==> src/rtl/uart_pkg.sv <==
// Shared definitions for the UART transmit path.
// Holds the arbiter FSM state encoding and the default byte width.
package uart_pkg;

    localparam int unsigned UART_DATA_W = 8;

    typedef enum logic [1:0] {
        ARB_IDLE  = 2'd0,
        ARB_OWN   = 2'd1,
        ARB_DRAIN = 2'd2
    } arb_state_e;

endpackage : uart_pkg

==> src/rtl/rr_picker.sv <==
// One-hot request selector, reusable by any arbiter.
// Ports:
//   req  - request vector, one bit per requester
//   ptr  - first index searched when mode=1 (round robin); the search wraps
//   mode - 0: lowest set index wins, 1: first set index at or after ptr wins
//   win  - one-hot winner, all zero when req is empty
module rr_picker #(
    parameter int unsigned N     = 4,
    parameter int unsigned IDX_W = (N > 1) ? $clog2(N) : 1
) (
    input  logic [N-1:0]     req,
    input  logic [IDX_W-1:0] ptr,
    input  logic             mode,
    output logic [N-1:0]     win
);

    logic             found;
    int unsigned      pos;
    logic [IDX_W-1:0] sel;

    // Walk all N positions from the search origin and keep the first hit.
    always_comb begin
        win   = '0;
        found = 1'b0;
        pos   = 0;
        sel   = '0;
        for (int unsigned i = 0; i < N; i++) begin
            pos = mode ? ((32'(ptr) + i) % N) : i;
            sel = IDX_W'(pos);
            if (!found && req[sel]) begin
                win[sel] = 1'b1;
                found    = 1'b1;
            end
        end
    end

endmodule : rr_picker

==> src/rtl/uart_tx_arbiter.sv <==
// Shares one uart_tx transmitter among NUM_CH byte producers. A producer
// owns the line for a whole message (while its ch_req is high), so bytes of
// different producers never interleave. A watchdog reclaims the line from
// an owner that stays idle for TIMEOUT cycles and locks it out until it
// drops its request.
// Ports:
//   clk, rst_n    - clock, synchronous active-low reset
//   ch_req        - per-channel message request (held for the whole message)
//   ch_start      - per-channel one-cycle byte-send pulse
//   ch_data       - per-channel byte, channel i at [i*DATA_W +: DATA_W]
//   ch_busy       - per-channel busy (replaces uart_tx's tx_busy)
//   uart_tx_busy  - busy from uart_tx
//   uart_tx_en    - registered send pulse to uart_tx
//   uart_tx_data  - registered byte to uart_tx
//   grant         - one-hot owner, zero when nobody owns the line
//   timeout_err   - one-cycle pulse on forced release
//   timeout_ch    - index of the last timed-out channel
module uart_tx_arbiter
    import uart_pkg::*;
#(
    parameter int unsigned NUM_CH   = 4,
    parameter int unsigned DATA_W   = UART_DATA_W,
    parameter int unsigned ARB_MODE = 0,
    parameter int unsigned TIMEOUT  = 50_000_000,
    parameter int unsigned IDX_W    = (NUM_CH > 1) ? $clog2(NUM_CH) : 1
) (
    input  logic                     clk,
    input  logic                     rst_n,
    input  logic [NUM_CH-1:0]        ch_req,
    input  logic [NUM_CH-1:0]        ch_start,
    input  logic [NUM_CH*DATA_W-1:0] ch_data,
    output logic [NUM_CH-1:0]        ch_busy,
    input  logic                     uart_tx_busy,
    output logic                     uart_tx_en,
    output logic [DATA_W-1:0]        uart_tx_data,
    output logic [NUM_CH-1:0]        grant,
    output logic                     timeout_err,
    output logic [IDX_W-1:0]         timeout_ch
);

    localparam int unsigned      CNT_W    = $clog2(TIMEOUT);
    localparam logic [CNT_W-1:0] CNT_LAST = CNT_W'(TIMEOUT - 1);
    localparam logic [IDX_W-1:0] IDX_LAST = IDX_W'(NUM_CH - 1);
    localparam logic             RR_MODE  = (ARB_MODE == 1) ? 1'b1 : 1'b0;

    arb_state_e          state_q,   state_d;
    logic [NUM_CH-1:0]   grant_q,   grant_d;
    logic [IDX_W-1:0]    gidx_q,    gidx_d;
    logic [IDX_W-1:0]    last_q,    last_d;
    logic [CNT_W-1:0]    cnt_q,     cnt_d;
    logic [NUM_CH-1:0]   lockout_q, lockout_d;
    logic                tx_en_q,   tx_en_d;
    logic [DATA_W-1:0]   tx_data_q, tx_data_d;
    logic                terr_q,    terr_d;
    logic [IDX_W-1:0]    tch_q,     tch_d;

    logic [NUM_CH-1:0]   eligible;
    logic [IDX_W-1:0]    start_ptr;
    logic [NUM_CH-1:0]   win;
    logic [IDX_W-1:0]    win_idx;
    logic                own_req;
    logic                own_start;
    logic [DATA_W-1:0]   own_data;

    // Locked-out channels are invisible to arbitration until they drop ch_req.
    assign eligible  = ch_req & ~lockout_q;
    // Round-robin search begins just after the last owner, wrapping to 0.
    assign start_ptr = (last_q == IDX_LAST) ? '0 : last_q + 1'b1;

    rr_picker #(
        .N     (NUM_CH),
        .IDX_W (IDX_W)
    ) u_picker (
        .req  (eligible),
        .ptr  (start_ptr),
        .mode (RR_MODE),
        .win  (win)
    );

    // One-hot winner to index.
    always_comb begin
        win_idx = '0;
        for (int unsigned i = 0; i < NUM_CH; i++) begin
            if (win[i]) begin
                win_idx = IDX_W'(i);
            end
        end
    end

    // Owner's request, start pulse and byte.
    assign own_req   = ch_req[gidx_q];
    assign own_start = ch_start[gidx_q];
    assign own_data  = ch_data[32'(gidx_q) * DATA_W +: DATA_W];

    // Next-state and next-output logic.
    always_comb begin
        state_d   = state_q;
        grant_d   = grant_q;
        gidx_d    = gidx_q;
        last_d    = last_q;
        cnt_d     = cnt_q;
        lockout_d = lockout_q & ch_req;
        tx_en_d   = 1'b0;
        tx_data_d = tx_data_q;
        terr_d    = 1'b0;
        tch_d     = tch_q;

        case (state_q)
            ARB_IDLE: begin
                if (|eligible) begin
                    state_d = ARB_OWN;
                    grant_d = win;
                    gidx_d  = win_idx;
                    last_d  = win_idx;
                    cnt_d   = '0;
                end
            end

            ARB_OWN: begin
                // A byte is forwarded even in the cycle the owner releases.
                if (own_start) begin
                    tx_en_d   = 1'b1;
                    tx_data_d = own_data;
                end
                if (!own_req) begin
                    state_d = ARB_DRAIN;
                    grant_d = '0;
                end else if (own_start) begin
                    cnt_d = '0;
                end else if (cnt_q == CNT_LAST) begin
                    terr_d            = 1'b1;
                    tch_d             = gidx_q;
                    lockout_d[gidx_q] = 1'b1;
                    state_d           = ARB_DRAIN;
                    grant_d           = '0;
                end else if (cnt_q != '1) begin
                    cnt_d = cnt_q + 1'b1;
                end
            end

            ARB_DRAIN: begin
                // Wait for the last byte to leave uart_tx before re-arbitrating.
                if (!tx_en_q && !uart_tx_busy) begin
                    state_d = ARB_IDLE;
                end
            end

            default: begin
                state_d = ARB_IDLE;
                grant_d = '0;
            end
        endcase
    end

    // State and output registers.
    always_ff @(posedge clk) begin
        if (!rst_n) begin
            state_q   <= ARB_IDLE;
            grant_q   <= '0;
            gidx_q    <= '0;
            last_q    <= IDX_LAST;
            cnt_q     <= '0;
            lockout_q <= '0;
            tx_en_q   <= 1'b0;
            tx_data_q <= '0;
            terr_q    <= 1'b0;
            tch_q     <= '0;
        end else begin
            state_q   <= state_d;
            grant_q   <= grant_d;
            gidx_q    <= gidx_d;
            last_q    <= last_d;
            cnt_q     <= cnt_d;
            lockout_q <= lockout_d;
            tx_en_q   <= tx_en_d;
            tx_data_q <= tx_data_d;
            terr_q    <= terr_d;
            tch_q     <= tch_d;
        end
    end

    // Owner sees busy from uart_tx, plus the cycle before uart_tx raises it;
    // everybody else is held off.
    always_comb begin
        ch_busy = '1;
        for (int unsigned i = 0; i < NUM_CH; i++) begin
            if (state_q == ARB_OWN && grant_q[i]) begin
                ch_busy[i] = uart_tx_busy | tx_en_q;
            end
        end
    end

    assign grant        = grant_q;
    assign uart_tx_en   = tx_en_q;
    assign uart_tx_data = tx_data_q;
    assign timeout_err  = terr_q;
    assign timeout_ch   = tch_q;

endmodule : uart_tx_arbiter

==> config.mk <==
export PLATFORM = asap7
export DESIGN_NAME = uart_tx_arbiter
export DESIGN_NICKNAME = d
export VERILOG_FILES = /design/src/rtl/uart_pkg.sv /design/src/rtl/rr_picker.sv /design/src/rtl/uart_tx_arbiter.sv
export SDC_FILE = /design/constraint.sdc
export NUM_CORES = 1
export LEC_CHECK = 0
export ABC_AREA = 0
export BUFFER_PORTS_ARGS = -buffer_cell BUFx2_ASAP7_75t_R
export CORE_UTILIZATION = 55
export CORNER = BC
export CTS_BUF_LIST = BUFx8_ASAP7_75t_R BUFx16f_ASAP7_75t_R
export DETAILED_ROUTE_END_ITERATION = 8
export GPL_ROUTABILITY_DRIVEN = 0
export MAX_ROUTING_LAYER = M5
export PLACE_DENSITY = 0.8
export SLEW_MARGIN = 0
export SYNTH_ARGS = -nofsm -noshare
export SYNTH_HDL_FRONTEND = slang
export SYNTH_SLANG_ARGS = --single-unit
==> constraint.sdc <==
# times in ps, capacitances in fF
create_clock -name clk -period 295 [get_ports clk]
set_input_delay 29.5 -clock clk [delete_from_list [all_inputs] [get_ports clk]]
set_output_delay 29.5 -clock clk [all_outputs]
set_load 10 [all_outputs]
---- Word level (Yosys, flattened, before mapping) ----
Cells that the tools add are included.
storage, ports and cells
  register bits ........................... 50
  bits of input ports ..................... 43
  output and inout bits ................... 20
  word-level logic and storage cells ...... 102
operators by class
  add/subtract/negate cells ............... 1
  order comparisons ....................... 2
  equality and inequality tests ........... 11
  shift operators ......................... 1
  multiplexer cells ....................... 43
  bitwise logic cells ..................... 10
  reductions and logical operators ........ 25
operators by type and width
  kind                                            count
  two-way mux 26 bit                              5
  one-hot mux 26 bit (2 select lines)             1
  two-way mux 4 bit                               9
  variable part select 32 x 6 -> 8 bit            1
  adder 26 x 1 -> 26 bit (second input constant)  1
  == test 26 bit (second input constant)          1
  inequality test 26 bit (second input constant)  1
  two-way mux 2 bit                               8
  two-way mux 1 bit                               14
  inequality test 3 bit (second input constant)   4
  one-hot mux 4 bit (3 select lines)              1
  AND reduction 4 bit                             3
  logical AND 1 bit                               9
  bitwise AND 4 bit                               2
  OR reduction 4 bit                              2
  inequality test 2 bit (second input constant)   3
  one-hot mux 2 bit (3 select lines)              1
  AND reduction 2 bit                             3
  zero test 1 bit                                 5
  NOT 1 bit                                       5
  AND reduction 5 bit                             1
  binary-select mux 1 bit (select 2 bit)          2
  NOT 4 bit                                       1
  OR 4 bit                                        1
  9 further kinds                                 9

---- Logic depth before layout (Yosys ltp) ----
Gate-level depths: netlist (run 1).
  depth after elaboration ................. 15
  mapped depth ............................ 9
  depth with buffers taken out ............ 7

---- Hierarchy ----
A second synthesis (run 1) with hierarchy kept.
second synthesis, totals
  cells, all modules ...................... 451
  area, all modules ....................... 51.540 µm²
by module, submodules not included
  module           times used  cells an instance  area an instance (µm²)  sequential area each (µm²)
  uart_tx_arbiter  1           388                45.475                  15.163
  rr_picker        1           63                 6.065                   0.000

---- Least setup slack after synthesis (run 1) ----
Ideal clock, no wire load.
  path type ............................... reg-to-reg
  start ................................... register cnt_q[6]
  end ..................................... register cnt_q[23]
  setup time .............................. 15.2 ps
  data arrival time ....................... 238.2 ps
  data required time ...................... 279.8 ps
  setup slack ............................. 41.6 ps
  stages on the path, launching flop included .. 8
  buffers on the path ..................... 0
  period minus slack after synthesis ...... 253.4 ps
  cell sequence ........................... DFFHQNx1 > OR5x1 > OR3x2 > OR4x1 > OR4x1 > OR3x1 > OAI21x1 > AND3x2
between the ends
  longest elaborated chain between the ends .. 6
  elaborated cells on any way between the ends .. 11
  those cells by class .................... 1 x add/sub; 4 x eq/ne; 5 x mux; 1 x reduce/logical
RTL lines
  element                              RTL line                text
  start: declaration                   uart_tx_arbiter.sv:50   logic [CNT_W-1:0] cnt_q, cnt_d;
  start signal: assignment             uart_tx_arbiter.sv:173  cnt_q <= cnt_d;
  adder 26 x 1 -> 26 bit               uart_tx_arbiter.sv:137  cnt_d = cnt_q + 1'b1;
  two-way mux 26 bit                   uart_tx_arbiter.sv:136  end else if (cnt_q != '1) begin
  two-way mux 26 bit                   uart_tx_arbiter.sv:130  end else if (cnt_q == CNT_LAST) begin
  two-way mux 26 bit                   uart_tx_arbiter.sv:128  end else if (own_start) begin
  two-way mux 26 bit                   uart_tx_arbiter.sv:125  if (!own_req) begin
  one-hot mux 26 bit (2 select lines)  uart_tx_arbiter.sv:108  case (state_q)
Parallel ways exist; a longest one is shown, timed or not. The select of a mux whose other input is x is not followed.
A chain may end at the register's enable or synchronous reset.

---- Worst setup path in the final report (run 1) ----
  start ................................... register cnt_q[6]
  end ..................................... register cnt_q[12]
The elaborated chain is that of the path after synthesis.

==> results.md, run 1 <==
| Stage | Parameter | This run |
|---|---|---|
| run status | Run status | completed |
| final layout | Final core utilization | 64.9% |
| global route | Maximum number of pins on one net before global-route repair | 44 |
| yosys | Cell variety after synth | 30 |
| cts | Largest buffer count on any clock path | 2 |
| global route | Overall routing resource usage | 10.9% |
| job | Count of maximum capacitance violations | 0 |
| route | Drt initial violations | 107 |
| yosys | Seq cells post-synth | 50 |
| cts | Insertion delay to the later sink of the worst-skew pair | 37 ps |
| timing | Post-layout min period | 264 ps |
| final layout | Net count of the finished layout | 464 |
| floorplan | Core area | 76.0 um^2 |
| floorplan | Full die area | 118 um^2 |
| timing | Hold slack final | 19.2 ps |
| critical path | Reg2reg end | cnt_q[12] |
| power and ir drop | Worst IR drop on VDD | 4.15 mV |
| cts | Post-CTS Hold Fix Bufs | 0 |
| route | Wire length reported by the detailed router | 806 um |
| yosys | Yosys warnings | 1 |
| placed design | HPWL after detailed placement | 615 um |
| yosys | Syn Nets | 412 |
| timing | Post-Route Skew | 2.50 ps |
| global route | Via count of the first global-routing pass | 3242 |
| floorplan | Effective utilization at floorplan | 56.6% |
| critical path | R2R depth | 8 |
| critical path | Critical Path Fanout Max | 31 |
| critical path | Critical path required time | 324 ps |
| floorplan | Vert. Die Dim | 10.8 um |
| worst hold path | Hold path endpoint | lockout_q[3] |
| cts | TritonCTS buffer count | 5 |
| route | Sum of M4 wire segment lengths after detailed routing | 55 um |
| critical path | Register-to-register setup slack | 31 ps |
| critical path | Worst setup path class | reg -> reg |
| route | 1st-pass router iterations | 4 |
| critical path | Type of origin of the critical path | flip-flop |
| route | WL/cell | 1.66 um |
| final layout | Area added between synthesis and finish | 14.8% |
| yosys | Dominant combinational cell family by area after synthesis | simple AND/OR/NAND/NOR gates |
| timing | Setup repair after global routing missed its margin | false |
| yosys | Post-synthesis share of cell area spent on xor and xnor gates | 0% |
| critical path | Crit path arrival time | 293 ps |
| timing | Final-report max-slew violation count | 0 |
| yosys | Mapped Cells | 369 |
| route | Vias per Instance | 6.95 |
| worst hold path | Hold path startpoint | ch_req[3] |
| timing | Maximum clock frequency | 3790 MHz |
| floorplan | I/O pin total | 63 |
| floorplan | Die Width | 10.8 um |
| yosys | Area share of fa/ha/maj cells after synthesis | 0% |
| cts | CTS HTree Levels | 2 |
| final layout | Number of antenna repair diodes | 0 |
| power and ir drop | Static Leakage | 31.6 nW |
| cts | CTS root buffer | BUFx8_ASAP7_75t_R |
| route | Routed vias | 3378 |
| yosys | Proportion of synthesized chip area in sequential cells | 33.9% |
| floorplan | Standard-cell row count | 32 |
| cts | Count of clock tree sinks | 50 |
| power and ir drop | Pwr per Cell Area | 15800 nW/um^2 |
| yosys | Async set or reset register ratio after synthesis | 0% |
| timing | Number of hold violations in the final report | 0 |
| yosys | Dominant register cell in the synthesized netlist | DFFHQNx1_ASAP7_75t_R |
| yosys | Compound-cell area share of the yosys netlist | 28.0% |
| critical path | Reg2reg start | cnt_q[6] |
| global route | First-pass GRT wire length | 1360 um |
| route | Detail Route Antenna Nets | 0 |
| final layout | Layout cell share with drive strength beyond 1 | 40.3% |
| cts | Clock tree from TritonCTS | built |
| cts | Cells resized by post-CTS repair | 0 |
| placed design | Number of port buffers | 62 |
| yosys | Synth Cell Area | 43.0 um^2 |
| route | DRC Markers | 0 |
| timing | Worst-margin pin slew | 111 ps |
| cts | Setup bufs post-CTS | 0 |
| worst hold path | Hold Crit Class | in -> reg |
| worst hold path | Hold Path Stages | 2 |
| timing | Final-report setup violation count | 0 |
| yosys | Syn avg cell area | 0.117 um^2 |
| route | M3 Routed Length | 404 um |
| timing | Slew margin rel. | 65.4% |
| yosys | Simple-Gate Fraction of Synth Area | 28.0% |
| route | WL M2 | 306 um |
| timing | Setup TNS after final layout | 0 ps |
| timing | Fraction of the cycle the final worst path needs | 89.5% |
| global route | Aggregate global routing overflow | 0 |
| critical path | Crit end category | flip-flop |
| cts | Post-CTS clock slew at the launch and capture registers of the worst setup and hold paths | 14 ps |
## sequential cells by signal, indices dropped and copies added (netlist names)
| name | cells |
|---|---|
| timeout_ch | 2 |
| lockout_q | 4 |
| uart_tx_en | 1 |
| uart_tx_data | 8 |
| gidx_q | 2 |
| state_q | 2 |
| grant | 4 |
| cnt_q | 26 |
| timeout_err | 1 |
## report_power, final
part | leakage [nW] | switching (mW) | total [mW] | internal [mW]
Clock | 1.22 | 0.0829 | 0.205 | 0.122
Combinational | 22.2 | 0.150 | 0.279 | 0.129
Sequential | 8.21 | 0.0159 | 0.294 | 0.278
## synthesized netlist by cell type, types with 4 or more instances
master	n	area share (%)
AO21x1_ASAP7_75t_R	39	7.9
AND2x2_ASAP7_75t_R	22	4.5
NOR3x1_ASAP7_75t_R	4	1.5
NOR2x1_ASAP7_75t_R	7	1.4
BUFx6f_ASAP7_75t_R	4	1.4
AND3x1_ASAP7_75t_R	19	3.9
BUFx2_ASAP7_75t_R	18	3.1
AO32x1_ASAP7_75t_R	19	5.2
OR3x1_ASAP7_75t_R	8	1.6
OR3x2_ASAP7_75t_R	4	0.95
OAI21x1_ASAP7_75t_R	8	2.2
INVx1_ASAP7_75t_R	53	5.4
OA211x2_ASAP7_75t_R	22	6.0
NAND2x1_ASAP7_75t_R	17	3.5
AND4x1_ASAP7_75t_R	8	1.9
DFFHQNx1_ASAP7_75t_R	50	34
OR4x1_ASAP7_75t_R	9	2.1
OA21x2_ASAP7_75t_R	20	4.7
OR2x2_ASAP7_75t_R	20	4.1
## metrics by stage
stage / total power [mW] / setup slack [ps] / cell area, um^2 / instances
detailed placement: 0.581 / 31.6 / 48.0 / 478
global route: 0.800 / 26.8 / 49.4 / 486
global placement: 0.579 / 35.7 / 48.0 / 478
CTS: 0.780 / 35.9 / 49.4 / 486
floorplan: 0.555 / 41.6 / 43.0 / 369
finish: 0.778 / 31.1 / 49.4 / 486
## how the worst max path moves through the flow
stage / startpoint / cells after the start / slack (ps) / end
after floorplan: cnt_q[6] / 7 / 42 / cnt_q[23]
after global placement: cnt_q[6] / 8 / 36 / cnt_q[12]
after detailed placement: cnt_q[6] / 8 / 32 / cnt_q[12]
after CTS: cnt_q[6] / 7 / 36 / cnt_q[23]
after global routing: cnt_q[6] / 8 / 27 / cnt_q[12]
final: cnt_q[6] / 8 / 31 / cnt_q[12]
## critical path: stages, from the launching register on
cell	delay [ps]
DFFHQNx1_ASAP7_75t_R	48
OR5x1_ASAP7_75t_R	41
OR3x2_ASAP7_75t_R	33
OR3x2_ASAP7_75t_R	30
OA21x2_ASAP7_75t_R	20
OAI22x1_ASAP7_75t_R	12
BUFx6f_ASAP7_75t_R	25
AO21x1_ASAP7_75t_R	18
AND3x2_ASAP7_75t_R	20
## placed cells by master (no fill, tap or decap), types with 5 or more instances in the layout
cell type,netlist,routed
OR4x1_ASAP7_75t_R,9,9
OAI21x1_ASAP7_75t_R,8,8
OR2x2_ASAP7_75t_R,20,20
NAND2x1_ASAP7_75t_R,17,17
DFFHQNx1_ASAP7_75t_R,50,50
INVx1_ASAP7_75t_R,53,53
AO21x1_ASAP7_75t_R,39,39
AND3x1_ASAP7_75t_R,19,19
AND4x1_ASAP7_75t_R,8,8
OA21x2_ASAP7_75t_R,20,20
OA211x2_ASAP7_75t_R,22,22
BUFx3_ASAP7_75t_R,0,5
NOR2x1_ASAP7_75t_R,7,7
BUFx8_ASAP7_75t_R,0,8
OR3x1_ASAP7_75t_R,8,8
AND2x2_ASAP7_75t_R,22,22
AO32x1_ASAP7_75t_R,19,19
BUFx2_ASAP7_75t_R,18,62
## area by class of cell
class	instances	area, um^2
Inverter	53	2.32
Clock buffer	8	1.40
Fill cell	410	26.7
Multi-Input combinational cell	243	24.1
Timing Repair Buffer	68	5.10
Tap cell	64	1.87
Sequential cell	50	14.6
## metal layers
metal  GRT usage, %  up-vias  share of wire, %
M1                -     1401                 -
M2             18.4     1751                38
M3             16.9      177                50
M4             2.17       49               6.8
M5             3.33        0               4.8
M6                -        0                 0
M7                -        -                 0
## logic make-up (layout without fill, tap and decap cells)
family          Yosys count  after routing
simple gates            128            128
compound gates          115            115
buf+inv                  76            129
flops                    50             50
No activity file was read; power rests on OpenSTA's default activity.
==> run 2, diff against run 1 <==
--- a/config.mk
+++ b/config.mk
@@ -10,10 +10,11 @@
 export CORE_UTILIZATION = 55
 export CORNER = BC
 export CTS_BUF_LIST = BUFx8_ASAP7_75t_R BUFx16f_ASAP7_75t_R
+export CTS_CLUSTER_SIZE = 30
 export DETAILED_ROUTE_END_ITERATION = 8
 export GPL_ROUTABILITY_DRIVEN = 0
 export MAX_ROUTING_LAYER = M5
-export PLACE_DENSITY = 0.8
+export PLACE_DENSITY = 0.82
 export SLEW_MARGIN = 0
 export SYNTH_ARGS = -nofsm -noshare
 export SYNTH_HDL_FRONTEND = slang
==> run 2 against run 1 <==
Effect of this change:
- sequential power about the same
- sequential cell count unchanged
- first-iteration DRC count down 17%
- worst hold slack worse by 3.7 ps
- non-clock buffer count down 1
- fmax down 1.1%
- register-to-register slack worse by 3 ps
- final area down 0.62%
- sequential share of layout area up 0.18 points
- core utilization down 0.40 points
- wire length up 2.5%
- critical path type unchanged
==> results.md, run 2 (same netlist as run 1, synthesis figures left out) <==
| Stage | Parameter | This run | Change |
|---|---|---|---|
| route | Wire length reported by the detailed router | 826 um | +2.5% |
| floorplan | Vert. Die Dim | 10.8 um | unchanged |
| global route | Maximum number of pins on one net before global-route repair | 49 | +11% |
| cts | Cells resized by post-CTS repair | 0 | unchanged |
| floorplan | Effective utilization at floorplan | 56.6% | unchanged |
| critical path | R2R depth | 8 | unchanged |
| critical path | Critical Path Fanout Max | 31 | unchanged |
| final layout | Non-filler instance count after layout | 485 | -0.21% |
| timing | Slew margin rel. | 63.2% | -2.2 points |
| power and ir drop | Pwr per Cell Area | 15400 nW/um^2 | -2.3% |
| timing | Maximum clock frequency | 3750 MHz | -1.1% |
| timing | Final-report setup violation count | 0 | unchanged |
| final layout | Max FFs per register | 26 | unchanged |
| route | M3 Routed Length | 426 um | +5.4% |
| global route | First-pass GRT wire length | 1400 um | +2.6% |
| cts | Clock tree from TritonCTS | built |  |
| critical path | Worst setup path class | reg -> reg |  |
| critical path | Crit end category | flip-flop |  |
| route | WL/cell | 1.70 um | +2.7% |
| placed design | Post-placement cell count | 477 | -0.21% |
| timing | Setup TNS after final layout | 0 ps | unchanged |
| timing | Setup repair after global routing missed its margin | false |  |
| global route | Aggregate global routing overflow | 0 | unchanged |
| route | Drt initial violations | 89 | -17% |
| critical path | Register-to-register setup slack | 28 ps | -3 ps |
| cts | Setup bufs post-CTS | 0 | unchanged |
| floorplan | Standard-cell row count | 32 | unchanged |
| global route | Via count of the first global-routing pass | 3243 | +0.031% |
| cts | CTS root buffer | BUFx8_ASAP7_75t_R |  |
| global route | Overall routing resource usage | 11.2% | +0.30 points |
| final layout | Area added between synthesis and finish | 14.1% |  |
| timing | Post-Route Skew | 4.17 ps | +1.68 ps |
| final layout | Filler cell count | 407 | -0.73% |
| route | Detail Route Antenna Nets | 0 | unchanged |
| cts | Largest buffer count on any clock path | 2 | unchanged |
| worst hold path | Hold Path Stages | 2 | unchanged |
| floorplan | Core area | 76.0 um^2 | unchanged |
| timing | Post-layout min period | 267 ps | +3.05 ps |
| cts | TritonCTS buffer count | 5 | unchanged |
| floorplan | Die Width | 10.8 um | unchanged |
| route | WL M2 | 296 um | -3.3% |
| critical path | Crit path arrival time | 298 ps | +5 ps |
| placed design | Number of port buffers | 62 | unchanged |
| cts | Post-CTS clock slew at the launch and capture registers of the worst setup and hold paths | 19 ps | +5 ps |
| final layout | Number of antenna repair diodes | 0 | unchanged |
| critical path | Critical path required time | 326 ps | +2 ps |
| floorplan | I/O pin total | 63 | unchanged |
| power and ir drop | Static Leakage | 31.3 nW | -0.91% |
| cts | Count of clock tree sinks | 50 | unchanged |
| critical path | Reg2reg start | cnt_q[6] |  |
| job | Count of maximum capacitance violations | 0 | unchanged |
| run status | Run status | completed |  |
| worst hold path | Hold path endpoint | lockout_q[3] |  |
| worst hold path | Hold path startpoint | ch_req[3] |  |
| power and ir drop | Worst IR drop on VDD | 4.00 mV | -3.7% |
| final layout | Most used cells in the layout excluding fill and tap cells | BUFx2_ASAP7_75t_R (62), INVx1_ASAP7_75t_R (53), DFFHQNx1_ASAP7_75t_R (50), AO21x1_ASAP7_75t_R (39) |  |
| timing | Worst-margin pin slew | 118 ps | +7.14 ps |
| route | Routed vias | 3416 | +1.1% |
| final layout | Layout cell share with drive strength beyond 1 | 40.1% | -0.14 points |
| critical path | Type of origin of the critical path | flip-flop |  |
| critical path | Reg2reg end | cnt_q[12] |  |
| timing | Number of hold violations in the final report | 0 | unchanged |
| placed design | HPWL after detailed placement | 619 um | +0.75% |
| route | Vias per Instance | 7.04 | +1.3% |
| final layout | Net count of the finished layout | 463 | -0.22% |
| timing | Final-report max-slew violation count | 0 | unchanged |
| route | Max Used Layer | M5 |  |
| cts | Post-CTS Hold Fix Bufs | 0 | unchanged |
| final layout | Commonest non-fill, non-tap cell in the layout | BUFx2_ASAP7_75t_R |  |
| cts | Insertion delay to the later sink of the worst-skew pair | 40 ps | +2 ps |
| floorplan | Full die area | 118 um^2 | unchanged |
| worst hold path | Hold Crit Class | in -> reg |  |
| timing | Fraction of the cycle the final worst path needs | 90.5% | +1.0 points |
| route | Sum of M4 wire segment lengths after detailed routing | 64 um | +16% |
| route | DRC Markers | 0 | unchanged |
| final layout | Register name with the most flops | cnt_q |  |
| route | 1st-pass router iterations | 2 | -2 |
| cts | CTS HTree Levels | 2 | unchanged |
-- run 2: changes by cell type in the layout (fill, tap and decap cells not counted) --
cell / previous run / this run
INVx6_ASAP7_75t_R: 0 / 2
BUFx8_ASAP7_75t_R: 8 / 5
BUFx3_ASAP7_75t_R: 5 / 4
INVx3_ASAP7_75t_R: 0 / 1
-- run 2: critical path: stages (launching register included) --
cell and delay [ps]:
DFFHQNx1_ASAP7_75t_R 49, OR5x1_ASAP7_75t_R 41, OR3x2_ASAP7_75t_R 33, OR3x2_ASAP7_75t_R 30, OA21x2_ASAP7_75t_R 20, OAI22x1_ASAP7_75t_R 12
BUFx6f_ASAP7_75t_R 23, AO21x1_ASAP7_75t_R 20, AND3x2_ASAP7_75t_R 21
-- run 2: worst max-delay path by stage --
| stage | end | cells past startpoint | start | slack [ps] |
|---|---|---|---|---|
| 2_1_floorplan | cnt_q[23] | 7 | cnt_q[6] | 42 |
| 3_3_place_gp | cnt_q[12] | 8 | cnt_q[6] | 36 |
| 3_5_place_dp | cnt_q[23] | 7 | cnt_q[6] | 31 |
| 4_1_cts | cnt_q[23] | 7 | cnt_q[6] | 35 |
| 5_1_grt | cnt_q[12] | 8 | cnt_q[5] | 27 |
| 6_report | cnt_q[12] | 8 | cnt_q[6] | 28 |
-- run 2: report_power, final --
part	internal, mW	total, mW	switching, mW
Sequential	0.277	0.291	0.0143
Combinational	0.129	0.281	0.152
Clock	0.0856	0.184	0.0980
Total	0.491	0.756	0.264
-- run 2: layout make-up --
class	instances	area, um^2	area share [%]
well taps	64	1.87	3.80
clock inverters	3	0.306	0.624
multi-input cells	243	24.1	49.1
clock buffers	5	0.875	1.78
repair buffers	67	5.02	10.2
inverters	53	2.32	4.72
flip-flops and latches	50	14.6	29.7
-- run 2: through the flow --
stage	total power, mW	utilization (%)	hold slack (ps)	setup WS [ps]	area [um^2]
floorplan	0.555	-	42.0	41.6	43.0
global placement	0.577	63.0	46.4	36.0	47.9
detailed placement	0.580	63.0	46.5	31.3	47.9
CTS	0.757	64.5	17.4	35.2	49.1
global route	0.775	64.5	16.9	26.6	49.1
finish	0.756	64.5	15.6	28.0	49.1
-- run 2: routing by layer --
metal,GRT usage (%),vias to the layer above
M7,-,-
M6,-,0
M5,3.09,0
M4,2.54,45
M3,17.9,192
M2,18.3,1780
M1,-,1399
